### config.mk
export PLATFORM = ihp-sg13g2
export DESIGN_NAME = hyperbus_master_ctrl
export DESIGN_NICKNAME = d
export VERILOG_FILES = /design/src/rtl/hyperbus_master_ctrl.sv
export SDC_FILE = /design/constraint.sdc
export NUM_CORES = 1
export LEC_CHECK = 0
export BUFFER_PORTS_ARGS = -buffer_cell sg13g2_buf_4
export CAP_MARGIN = 20
export CORE_ASPECT_RATIO = 0.5
export CORE_UTILIZATION = 43
export DETAILED_ROUTE_END_ITERATION = 6
export HOLD_SLACK_MARGIN = 0.1
export PLACE_DENSITY = 0.73
export RECOVER_POWER = 50
export SLEW_MARGIN = 10
export SYNTH_ARGS = -nofsm -noshare
export SYNTH_HDL_FRONTEND = slang
export SYNTH_SLANG_ARGS = --single-unit
### constraint.sdc
create_clock -name clk -period 1.58 [get_ports clk]
set_input_delay 0.079 -clock clk [delete_from_list [all_inputs] [get_ports clk]]
set_output_delay 0.079 -clock clk [all_outputs]
set_load 0.01 [all_outputs]
### src/rtl/hyperbus_master_ctrl.sv
// Host-side HyperBus master: turns single 32-bit read/write requests into
// CA, latency, data and recovery bus phases (one byte per clk, SDR model).
module hyperbus_master_ctrl #(
    parameter int LATENCY    = 6,
    parameter int RD_TIMEOUT = 64,
    parameter int T_RWR      = 2
) (
    input  logic        clk,
    input  logic        rst_n,
    input  logic        req_valid,
    output logic        req_ready,
    input  logic        req_write,
    input  logic [31:0] req_addr,
    input  logic [31:0] req_wdata,
    output logic        rsp_valid,
    output logic        rsp_err,
    output logic [31:0] rsp_rdata,
    output logic        cs_n,
    output logic        hb_ck_en,
    output logic [7:0]  dq_out,
    output logic        dq_oe,
    input  logic [7:0]  dq_in,
    output logic        rwds_out,
    output logic        rwds_oe,
    input  logic        rwds_in
);

    localparam int MAX_A   = (2 * LATENCY > RD_TIMEOUT) ? 2 * LATENCY : RD_TIMEOUT;
    localparam int MAX_B   = (T_RWR > 6) ? T_RWR : 6;
    localparam int CNT_MAX = (MAX_A > MAX_B) ? MAX_A : MAX_B;
    localparam int CNT_W   = $clog2(CNT_MAX + 1);

    typedef enum logic [2:0] {
        S_IDLE,
        S_CA,
        S_LAT,
        S_WDATA,
        S_RDATA,
        S_RECOV
    } state_e;

    state_e             state_q, state_d;
    logic [CNT_W-1:0]   cnt_q, cnt_d;
    logic               write_q, write_d;
    logic [31:0]        addr_q, addr_d;
    logic [31:0]        wdata_q, wdata_d;
    logic               lat2x_q, lat2x_d;
    logic [1:0]         byte_cnt_q, byte_cnt_d;
    logic [23:0]        shift_q, shift_d;
    logic               rsp_valid_q, rsp_valid_d;
    logic               rsp_err_q, rsp_err_d;
    logic [31:0]        rsp_rdata_q, rsp_rdata_d;
    logic               init_q;

    logic [47:0]        ca_word;
    logic [7:0]         ca_byte;
    logic [7:0]         wr_byte;
    logic               lat_last;

    assign ca_word  = {~write_q, 1'b0, 1'b1, addr_q[31:3], 13'b0, addr_q[2:0]};
    assign lat_last = (cnt_q == (lat2x_q ? CNT_W'(2 * LATENCY - 1) : CNT_W'(LATENCY - 1)));

    always_comb begin
        case (cnt_q[2:0])
            3'd0:    ca_byte = ca_word[47:40];
            3'd1:    ca_byte = ca_word[39:32];
            3'd2:    ca_byte = ca_word[31:24];
            3'd3:    ca_byte = ca_word[23:16];
            3'd4:    ca_byte = ca_word[15:8];
            3'd5:    ca_byte = ca_word[7:0];
            default: ca_byte = 8'h00;
        endcase
        case (cnt_q[1:0])
            2'd0:    wr_byte = wdata_q[31:24];
            2'd1:    wr_byte = wdata_q[23:16];
            2'd2:    wr_byte = wdata_q[15:8];
            default: wr_byte = wdata_q[7:0];
        endcase
    end

    always_ff @(posedge clk or negedge rst_n) begin
        if (!rst_n) begin
            state_q     <= S_IDLE;
            cnt_q       <= '0;
            write_q     <= 1'b0;
            addr_q      <= '0;
            wdata_q     <= '0;
            lat2x_q     <= 1'b0;
            byte_cnt_q  <= '0;
            shift_q     <= '0;
            rsp_valid_q <= 1'b0;
            rsp_err_q   <= 1'b0;
            rsp_rdata_q <= '0;
            init_q      <= 1'b0;
        end else begin
            // NOTE: non-blocking so every register samples pre-edge values.
            state_q     <= state_d;
            cnt_q       <= cnt_d;
            write_q     <= write_d;
            addr_q      <= addr_d;
            wdata_q     <= wdata_d;
            lat2x_q     <= lat2x_d;
            byte_cnt_q  <= byte_cnt_d;
            shift_q     <= shift_d;
            rsp_valid_q <= rsp_valid_d;
            rsp_err_q   <= rsp_err_d;
            rsp_rdata_q <= rsp_rdata_d;
            init_q      <= 1'b1;
        end
    end

    always_comb begin
        // NOTE: every output and next-state gets a default first, so no path infers a latch.
        state_d     = state_q;
        cnt_d       = cnt_q;
        write_d     = write_q;
        addr_d      = addr_q;
        wdata_d     = wdata_q;
        lat2x_d     = lat2x_q;
        byte_cnt_d  = byte_cnt_q;
        shift_d     = shift_q;
        rsp_valid_d = 1'b0;
        rsp_err_d   = 1'b0;
        rsp_rdata_d = rsp_rdata_q;
        req_ready   = 1'b0;
        cs_n        = 1'b1;
        dq_oe       = 1'b0;
        dq_out      = 8'h00;
        rwds_oe     = 1'b0;

        case (state_q)
            S_IDLE: begin
                req_ready = init_q;
                if (req_valid && init_q) begin
                    write_d    = req_write;
                    addr_d     = req_addr;
                    wdata_d    = req_wdata;
                    cnt_d      = '0;
                    byte_cnt_d = '0;
                    shift_d    = '0;
                    state_d    = S_CA;
                end
            end
            S_CA: begin
                cs_n   = 1'b0;
                dq_oe  = 1'b1;
                dq_out = ca_byte;
                // The slave flags doubled latency on rwds during the first CA byte.
                if (cnt_q == '0) lat2x_d = rwds_in;
                if (cnt_q == CNT_W'(5)) begin
                    cnt_d   = '0;
                    state_d = S_LAT;
                end else begin
                    cnt_d = cnt_q + 1'b1;
                end
            end
            S_LAT: begin
                cs_n    = 1'b0;
                rwds_oe = write_q && lat_last;
                if (lat_last) begin
                    cnt_d   = '0;
                    state_d = write_q ? S_WDATA : S_RDATA;
                end else begin
                    cnt_d = cnt_q + 1'b1;
                end
            end
            S_WDATA: begin
                cs_n    = 1'b0;
                dq_oe   = 1'b1;
                rwds_oe = 1'b1;
                dq_out  = wr_byte;
                if (cnt_q == CNT_W'(3)) begin
                    cnt_d       = '0;
                    rsp_valid_d = 1'b1;
                    rsp_rdata_d = '0;
                    state_d     = S_RECOV;
                end else begin
                    cnt_d = cnt_q + 1'b1;
                end
            end
            S_RDATA: begin
                cs_n = 1'b0;
                if (rwds_in) begin
                    shift_d    = {shift_q[15:0], dq_in};
                    byte_cnt_d = byte_cnt_q + 1'b1;
                end
                // A fourth byte arriving on the timeout cycle still completes the read.
                if (rwds_in && byte_cnt_q == 2'd3) begin
                    cnt_d       = '0;
                    rsp_valid_d = 1'b1;
                    rsp_rdata_d = {shift_q, dq_in};
                    state_d     = S_RECOV;
                end else if (cnt_q == CNT_W'(RD_TIMEOUT - 1)) begin
                    cnt_d       = '0;
                    rsp_valid_d = 1'b1;
                    rsp_err_d   = 1'b1;
                    rsp_rdata_d = '0;
                    state_d     = S_RECOV;
                end else begin
                    cnt_d = cnt_q + 1'b1;
                end
            end
            S_RECOV: begin
                if (cnt_q == CNT_W'(T_RWR - 1)) begin
                    cnt_d   = '0;
                    state_d = S_IDLE;
                end else begin
                    cnt_d = cnt_q + 1'b1;
                end
            end
            default: state_d = S_IDLE;
        endcase
    end

    assign hb_ck_en  = ~cs_n;
    assign rwds_out  = 1'b0;
    assign rsp_valid = rsp_valid_q;
    assign rsp_err   = rsp_err_q;
    assign rsp_rdata = rsp_rdata_q;

endmodule

Yosys cells after proc, flatten, opt, wreduce, memory -nomap -nowiden
Index checks and enable logic that the tools add are counted.
- $add $sub $neg: 2
- equality and inequality tests: 24
- multiplexer cells: 41
- bitwise operators: 1
- reduce and logical (&&, ||, !) cells: 18
- operators with widths (operator ; number):
    $mux 32 ; 3
    $pmux 32 s2 ; 1
    $mux 7 ; 7
    $mux 24 ; 2
    $pmux 24 s2 ; 1
    $pmux 7 s6 ; 1
    $pmux 8 s5 ; 1
    $mux 3 ; 8
    $pmux 8 s3 ; 1
    $pmux 3 s6 ; 1
    $pmux 8 s2 ; 1
    $eq 3x2->1 const B ; 4
    $ne 2x2->1 const B ; 6
    $eq 3x3->1 const B ; 3
    $mux 1 ; 8
    $add 7x1->7 const B ; 1
    $eq 7x1->1 const B ; 1
    $eq 7x2->1 const B ; 1
    $eq 7x3->1 const B ; 1
    $eq 7x4->1 ; 1
    $eq 7x6->1 const B ; 1
    $logic_not 7->1 ; 1
    $eq 3x1->1 const B ; 2
    $logic_not 3->1 ; 2
    other kinds (18) ; 27
- bits in registers: 137
- bits of input ports: 77
- output and inout port bits: 48
- logic and storage cells: 98

Depth between registers and ports, before layout
Gate-level depths: netlist (run 1).
- depth after elaboration: 4
- depth in mapped cells: 9
- depth with buffers taken out: 5

Worst setup path before layout (run 1)
OpenSTA, ideal clock, no wires.
- path type: register to register
- from: register cnt_q[1]
- to: register rsp_rdata_q[22], in the netlist rsp_rdata[22]
- library setup time: 0.119 ns
- arrival: 1.148 ns
- required time: 1.461 ns
- slack: 0.313 ns
- stages on the path, launching flop included: 10
- path buffers: 4
- clock period less this slack: 1.267 ns
- cells stage by stage: dfrbpq_1 > buf_16 > and4_1 > buf_8 > nand4_1 > a22oi_1 > o21ai_1 > buf_4 > buf_8 > a21o_1
- word-level cells in the longest chain between the ends: 3
- elaborated cells between the ends (all ways): 5
- those cells by class: eq/ne: 4; reduce/logical: 1
- ends and longest elaborated chain (item ; RTL line ; source):
    start: declaration ; 43 ; logic [CNT_W-1:0] cnt_q, cnt_d;
    start signal: assignment ; 98 ; cnt_q <= cnt_d;
    $eq 7x6->1 or $eq 7x2->1 (tied branches) ; 193, 172 ;
    $ne 3x3->1 (no source line) or $ne 2x2->1 (tied branches) ; n/a ;
    $reduce_and 3->1 (no source line) * ; n/a ;
    end signal: assignment ; 107 ; rsp_rdata_q <= rsp_rdata_d;
    end: declaration ; 52 ; logic [31:0] rsp_rdata_q, rsp_rdata_d;
Every way passes the cells marked *; elsewhere a longest branch is shown, timed or not.
A chain may end at the register's enable or synchronous reset.

Worst setup path after layout (run 1)
- from: register cnt_q[1]
- to: output dq_out[3]
- word-level cells in the longest chain between the ends: 3
- elaborated cells between the ends (all ways): 11
- those cells by class: eq/ne: 6; mux: 3; reduce/logical: 2
- ends and longest elaborated chain (item ; RTL line ; source):
    $eq 3x1->1 (tied with other cells) ; 64 ; case (cnt_q[2:0])
    $pmux 8 s5 or $pmux 8 s3 (tied branches) ; 64, 73 ;
    $pmux 8 s2 * ; 131 ; case (state_q)
    end: declaration ; 20 ; output logic [7:0] dq_out,
Marked as above.

==> results.md, run 1 <==
- The flow ran to the end, but the final reports show violations.
- The final reports fail on fanout limit.
- The post-synth net total is 624.
- By instance count, the cell type seen most on the critical path is sg13g2_buf_2.
- The worst hold path terminates at shift_q[2].
- Walking the worst path, the cells encountered are buf_2 -> buf_2 -> mux4_1 -> a22oi_1 -> inv_1 -> buf_4.
- The die is 151 µm tall.
- The post-detailed-routing wire length is 25,700 µm.
- The total number of yosys warnings is 1.
- The number of antenna violations at the first check in global routing was 0.
- In this run, the number of DRC markers left after iteration 0 of detailed routing was 322.
- The instance count on the critical path is 6.
- Setup repair after global routing could not meet its margin everywhere.
- The placed cell area is 13,600 µm².
- The start point of the worst hold path is dq_in[2].
- In the layout the commonest cells are sg13g2_dfrbpq_1 (135), sg13g2_buf_1 (97), sg13g2_buf_4 (92).
- The count of input and output buffers is 123.
- The share of final-layout standard cells stronger than drive strength 1 is 18.9%.
- In the routed design, unresolved DRC markers number 0.
- The die covers 40,200 µm².
- The maximum number of pins on one net before global-route repair is 17.
- STA classifies the critical path endpoint as a primary output.
- The total CTS buffers is 49.
- Final hold analysis gives a worst-case slack of 0.277 ns.
- The peak fanout along the critical path is 7.
- During I/O placement, the number of pins put on the boundary was roughly 130.
- The required time reported for the critical path endpoint is 1.50 ns.
- The cell sitting at the root of the clock tree is a sg13g2_buf_8.
- The largest stage delay on the critical path is 0.26 ns.
- The fmax is about 0.66 GHz.
- Setup violations remaining at the end of the flow were counted as 0.
- Grouping stages by cell kind, the critical path spends the most delay in buffers and inverters.
- The leakage dissipation is 780 nW.
- TritonCTS built the clock tree.
- The power density normalized to cell area is 902 nW/µm².
- The weighted congestion at the end of routability-driven global placement is around 0.52.
- After synthesis the cells add up to about 12,000 µm².
- The pin slew with the least headroom to its limit is 0.297 ns.
- The number of pins exceeding their max-slew limit in the final report is 0.
- The critical path contains buffers and inverters numbering 4 combined.
- On the critical path, the stage with the largest delay is an instance of sg13g2_mux4_1.
- The cell type with the largest total area after synthesis is sg13g2_dfrbpq_1.
- In this run the horizontal extent of the chip is 267 µm.
- The overall power consumption is 0.0147 W.
- The H-tree was split into 5 levels.
- The number of max-fanout violations in the final report came to 1.
- The startpoint type of the worst setup path is a flop.
- The total number of tap cells is 0.
- The synthesis-to-layout area growth is 41.4%.
- The worst-case IR drop observed on VDD is 7.88 mV.
- The worst setup path is of the flop to primary output kind.
- The clock network latency to the later pin of the worst-skew pair is between 0.3 and 0.4 ns.
- Synthesis instantiated 33 different standard cells from the library.
- The setup check on the worst reg-to-reg path leaves a slack of 0.08 ns.
- The via count of the first global-routing pass is 5,501.
- The minimum clock period after layout is 1.52 ns.
- Summing all non-filler instances in the final layout gives an area of ~16,000 µm².
- Dividing the synthesized area by the synthesized cell count gives ~21 µm².
- Clock tree synthesis found a total of 137 sinks.
- The count of standard-cell rows is 30.
- The arrival time of data at the critical path endpoint is about 1.4 ns.
- The normalized max-slew margin is between 80% and 90%.
- For this run, the total global-route usage over all layers was measured as 8.45%.
- Once detail routing completed, the nets flagged for antenna violations numbered 0.
- The cell depth of the worst flop-to-flop path is 7.
- In the final design database the tool counted about 930 nets.
- Cells fill 62.2% of the core in the end.
- Summed over all layers, the global routing overflow is 0.
- The worst register-to-register path ends at rsp_rdata[25].
- The area share of the largest cell type after synthesis is 58.1%.
- The number of detailed-routing iterations run before antenna repair is 4.
- The wire length of the first global-routing pass is 39,200 µm.
- On the final layout, the worst clock skew is between 0.009 and 0.01 ns.
- The worst hold path passes through 4 cells.
- The critical register-to-register path startpoint is cnt_q[3].
- The number of storage elements in the synthesis netlist is 137.
- The average wire per cell in the routed design is 30.0 µm.
- The min-delay analysis places its worst path in the category input pin to flop.
- The final-report hold violation count came to 0.
- Across all layers, the routed design uses 5,230 vias.
- The repair_antennas step left the layout with diodes totalling 0.
- Once detailed placement completed, the half-perimeter wirelength came to 17,800 µm.
- The longest clock path from root to sink contains 3 buffers.
- The floorplan step defined a core boundary enclosing about 26,000 µm².
- The clock-pin slew on the worst setup and hold paths is 0.03 ns.
- For this configuration, the core starts out at a cell density of around 44%.
- The total negative slack is 0 ns.
- The average vias per placed instance is 6.12.
- The number of standard cells after synthesis is roughly 550.
- Across the run, the number of max-cap violations was 0.
- By area the synthesized netlist is led by sg13g2_dfrbpq_1 (58%), sg13g2_mux2_1 (12%), sg13g2_mux4_1 (4.0%), sg13g2_a21o_1 (3.7%), sg13g2_o21ai_1 (3.1%).
- The post-route fraction of the period consumed by the critical path is 96.0%.
- The proportion of synthesized chip area in sequential cells is 58.1%.
- The most common cell after layout, fill and taps aside is sg13g2_dfrbpq_1.
per-layer routing:
layer | wire (µm) | up-vias | GRT usage [%]
Metal3 | 9940 | 123 | 12.0
Metal5 | 0 | - | 0
Metal2 | 15100 | 2456 | 23.4
Metal1 | - | 2651 | -
Metal4 | 647 | 0 | 0
sequential cells by signal (all words and copies together), names as in the netlist:
register    flops
state_q         3
cnt_q           7
wdata_q        32
byte_cnt_q      2
shift_q        24
write_q         1
rsp_valid       1
addr_q         32
lat2x_q         1
rsp_err         1
init_q          1
rsp_rdata      32
area by class of cell:
type	instances	area, µm²
clock inverter	9	49.0
tie	2	14.5
inverter	41	223
fill	1190	9910
multi-input combinational	325	4170
sequential	137	6720
timing repair buffer	292	3650
clock buffer	49	1500
worst max-delay path by stage:
stage | from | end | slack, ns
finish | cnt_q[1] | dq_out[3] | 0.06
global route | cnt_q[0] | dq_out[3] | -0.02
CTS | cnt_q[0] | dq_out[2] | 0.004
detailed placement | cnt_q[3] | rsp_rdata[25] | 0.11
global placement | cnt_q[3] | rsp_rdata[19] | 0.18
floorplan | cnt_q[1] | rsp_rdata[22] | 0.31
through the flow:
step | worst slack [ns] | cells
after global placement | 0.178 | 719
final | 0.0633 | 855
after floorplan | 0.313 | 547
after detailed placement | 0.114 | 719
after global routing | -0.0190 | 855
after CTS | 0.00357 | 853
worst min-delay path, stage by stage:
cell and delay (ns):
sg13g2_dlygate4sd3_1 0.37, sg13g2_buf_4 0.08, sg13g2_nand3_1 0.04, sg13g2_o21ai_1 0.04
synth_stat cells, drive strengths merged:
cell and n:
and3 4, a21oi 13, mux2 74, mux4 12
nor2b 10, inv 41, a21o 34, nor4 1
tiehi 1, nand2 10, xnor2 2, nor2 18
nand4 5, and4 2, o21ai 40, or2 1
a22oi 11, dfrbpq 137, nor3 34, tielo 1
buf 42, nand2b 2, xor2 1, nand3 32
a221oi 2, and2 17
report_power, final:
part / switching [W] / internal [W] / total [W]
clock: 0.00127 / 0.00301 / 0.00428
sequential: 0.000479 / 0.00636 / 0.00684
combinational: 0.00168 / 0.00194 / 0.00362
cells by family after synthesis:
logic type | share of synthesized area, %
compound gates | 9.24
buf+inv | 5.77
xor+xnor | 0.377
mux | 15.6
simple gates | 10.8
flops | 58.1
other cells | 0.126
what timing repair did:
action / in CTS / in global routing
pin swaps: 0 / 2
setup buffers: 0 / 2
gates cloned: 0 / 0
hold buffers: 76 / 0
hold endpoints to repair: 96 / 0
gates resized for setup: 8 / 19
endpoints found under the setup margin: 9 / 9
Power figures use the tool's default switching activity.
==> inputs of run 2 (changes only) <==
Settings changed: CORE_UTILIZATION 43 to 30, PLACE_DENSITY 0.73 to 0.57.
==> results.md, run 2 (same netlist as run 1, synthesis figures left out) <==
- The critical path capture point type was a primary output (unchanged).
- The largest voltage drop on the vdd net is 21.7 mV (was 7.88 mV).
- The worst setup path category is flop to primary output (unchanged).
- The number of buffers on the longest clock path was 3 (unchanged).
- The synthesis-to-layout area growth is 41.8% (was 41.4%).
- The final cell utilization of the core is 43.4% (was 62.2%).
- The width of the chip was 312 µm (was 267 µm).
- The tightest hold margin was 0.264 ns (was 0.277 ns).
- The startpoint type of the worst setup path was a flop (unchanged).
- The wire length of the first global-routing pass is 37,600 µm (was 39,200 µm).
- The most common cell after layout, fill and taps aside is sg13g2_dfrbpq_1 (unchanged).
- Violations in the final reports: fanout limit (unchanged).
- The detailed router's first-iteration violation count is 162 (was 322).
- The total number of tap cells is 0 (unchanged).
- The total CTS buffers came to 49 (unchanged).
- The buffer count from post-CTS setup fixing is 0 (unchanged).
- The pin slew with the least headroom to its limit was 0.308 ns (was 0.297 ns).
- The count of standard-cell rows was 36 (was 30).
- The post-route fraction of the period consumed by the critical path is 95.3% (was 96.0%).
- The final setup skew is 0.00431 ns (was 0.00987 ns).
- The post-route antenna net violation count is 0 (unchanged).
- The number of inserted filler cells in the final layout was 2,201 (was 1,190).
- Highest-count cells in the layout ignoring fill and taps: sg13g2_dfrbpq_1 (136), sg13g2_buf_4 (93), sg13g2_buf_1 (91) (was sg13g2_dfrbpq_1 (135), sg13g2_buf_1 (97), sg13g2_buf_4 (92)).
- The remaining design rule violation count is 0 (unchanged).
- The total vias in the final route came to 4,923 (was 5,230).
- The required time reported for the critical path endpoint is 1.50 ns (about the same).
- The minimum clock period after layout is 1.51 ns (was 1.52 ns).
- The fmax is 0.664 GHz (was 0.659 GHz).
- The number of antenna violations at the first check in global routing is 0 (unchanged).
- Status: complete, but fails checks (unchanged).
- The final antenna diode count is 0 (unchanged).
- The arrival time of data at the critical path endpoint is 1.43 ns (was 1.44 ns).
- The leakage dissipation was 1470 nW (was 780 nW).
- The number of pins exceeding their max-slew limit in the final report came to 0 (unchanged).
- The area of the core was 37,700 µm² (was 26,200 µm²).
- The overall power consumption is 0.0146 W (was 0.0147 W).
- The count of placed standard cells in the final layout, fillers left out came to 854 (was 855).
- The clock network latency to the later pin of the worst-skew pair is 0.37 ns (about the same).
- The maximum number of pins on one net before global-route repair is 17 (unchanged).
- The CTS tree is done (unchanged).
- The depth of the CTS H-tree is 5 (unchanged).
- The all-layer global routing usage is 5.97% (was 8.45%).
- The count of final setup violators came to 0 (unchanged).
- The total instance count after detailed placement came to 720 (was 719).
- The average vias per placed instance is 5.76 (was 6.12).
- The vertical extent of the die is 174 µm (was 151 µm).
- The via count of the first global-routing pass is 5,385 (was 5,501).
- The number of detailed-routing iterations run before antenna repair is 4 (unchanged).
- The CTS root buffer is sg13g2_buf_8 (unchanged).
- The peak fanout along the critical path is 8 (was 7).
- Setup repair after global routing missed its margin: true (unchanged).
- The clock-pin slew on the worst setup and hold paths is 0.03 ns (about the same).
- The number of top-level pins was 125 (unchanged).
- The weighted congestion at the end of routability-driven global placement is 0.480 (was 0.519).
- The total congestion overflow is 0 (unchanged).
- The average wire per cell in the routed design is 28.6 µm (was 30.0 µm).
- The share of final-layout standard cells stronger than drive strength 1 is 19.2% (was 18.9%).
- The count of input and output buffers is 123 (unchanged).
- The sink count of the clock tree is 137 (unchanged).
- The max-capacitance violation count was 0 (unchanged).
- The power density normalized to cell area was 893 nW/µm² (was 902 nW/µm²).
- The post-detailed-routing wire length is 24,500 µm (was 25,700 µm).
- The detailed placement HPWL is 18,300 µm (was 17,800 µm).
- The number of max-fanout violations in the final report is 1 (unchanged).
- The starting density of the core came to 30.6% (was 44.0%).
- The final layout net count is 924 (was 925).
- The final-report hold violation count was 0 (unchanged).
- The class of the tightest hold or removal check is input pin to flop (unchanged).
- The area enclosed by the die boundary is 54,300 µm² (was 40,200 µm²).
- The normalized max-slew margin is 87.7% (was 88.2%).
run 2: cell count changes in the layout (fill, tap and decap cells not counted), sizes merged:
cell	change
dlygate4sd2	+3
buf	-4
run 2: layer usage:
metal,vias up,track usage [%],wire [µm]
Metal5,-,0,0
Metal4,0,0,188
Metal3,38,9.06,9840
Metal2,2230,15.5,14400
Metal1,2655,-,-
run 2: cell type report:
class / count / area, µm² / area share [%]
repair buffers: 291 / 3690 / 22.5
tie cells: 2 / 14.5 / 0.0887
clock inverters: 9 / 49.0 / 0.299
clock buffers: 49 / 1500 / 9.19
inverters: 41 / 223 / 1.36
flip-flops and latches: 137 / 6710 / 41.0
multi-input cells: 325 / 4180 / 25.5
run 2: worst paths after layout:
check | cells past startpoint | slack (ns) | to | startpoint
worst max-delay path | 6 | 0.07 | dq_out[7] | cnt_q[1]
worst min-delay path | 4 | 0.26 | shift_q[5] | dq_in[5]
worst max register to register | 7 | 0.13 | rsp_rdata[28] | cnt_q[1]
worst min register to register | 2 | 0.28 | shift_q[16] | shift_q[8]
max in group asynchronous | 4 | 0.64 | addr_q[16] | rst_n
min in group asynchronous | 3 | 0.50 | rsp_rdata[14] | rst_n
run 2: where the power goes:
part           internal (W)  switching (W)
Clock               0.00301        0.00126
Combinational       0.00195        0.00161
Sequential          0.00636       0.000422
run 2: metrics by stage:
stage	setup TNS, ns	setup slack [ns]	instance area (µm²)
floorplan	0	0.313	11500
global placement	0	0.173	13600
detailed placement	0	0.159	13600
CTS	0	0.00270	16400
global route	-0.146	-0.0472	16400
finish	0	0.0747	16400
run 2: worst max-delay path, stage by stage (launching register included):
cell and delay [ns]:
sg13g2_dfrbpq_1 0.25, sg13g2_buf_4 0.18, sg13g2_buf_4 0.14, sg13g2_mux4_1 0.24, sg13g2_a22oi_1 0.09, sg13g2_inv_1 0.07
sg13g2_buf_4 0.09
run 2: what timing repair did:
item,4_1_cts,5_1_grt
hold endpoints to repair,91,0
gates resized for setup,13,12
pin swaps,0,1
hold buffers,76,0
setup endpoints to repair,8,9
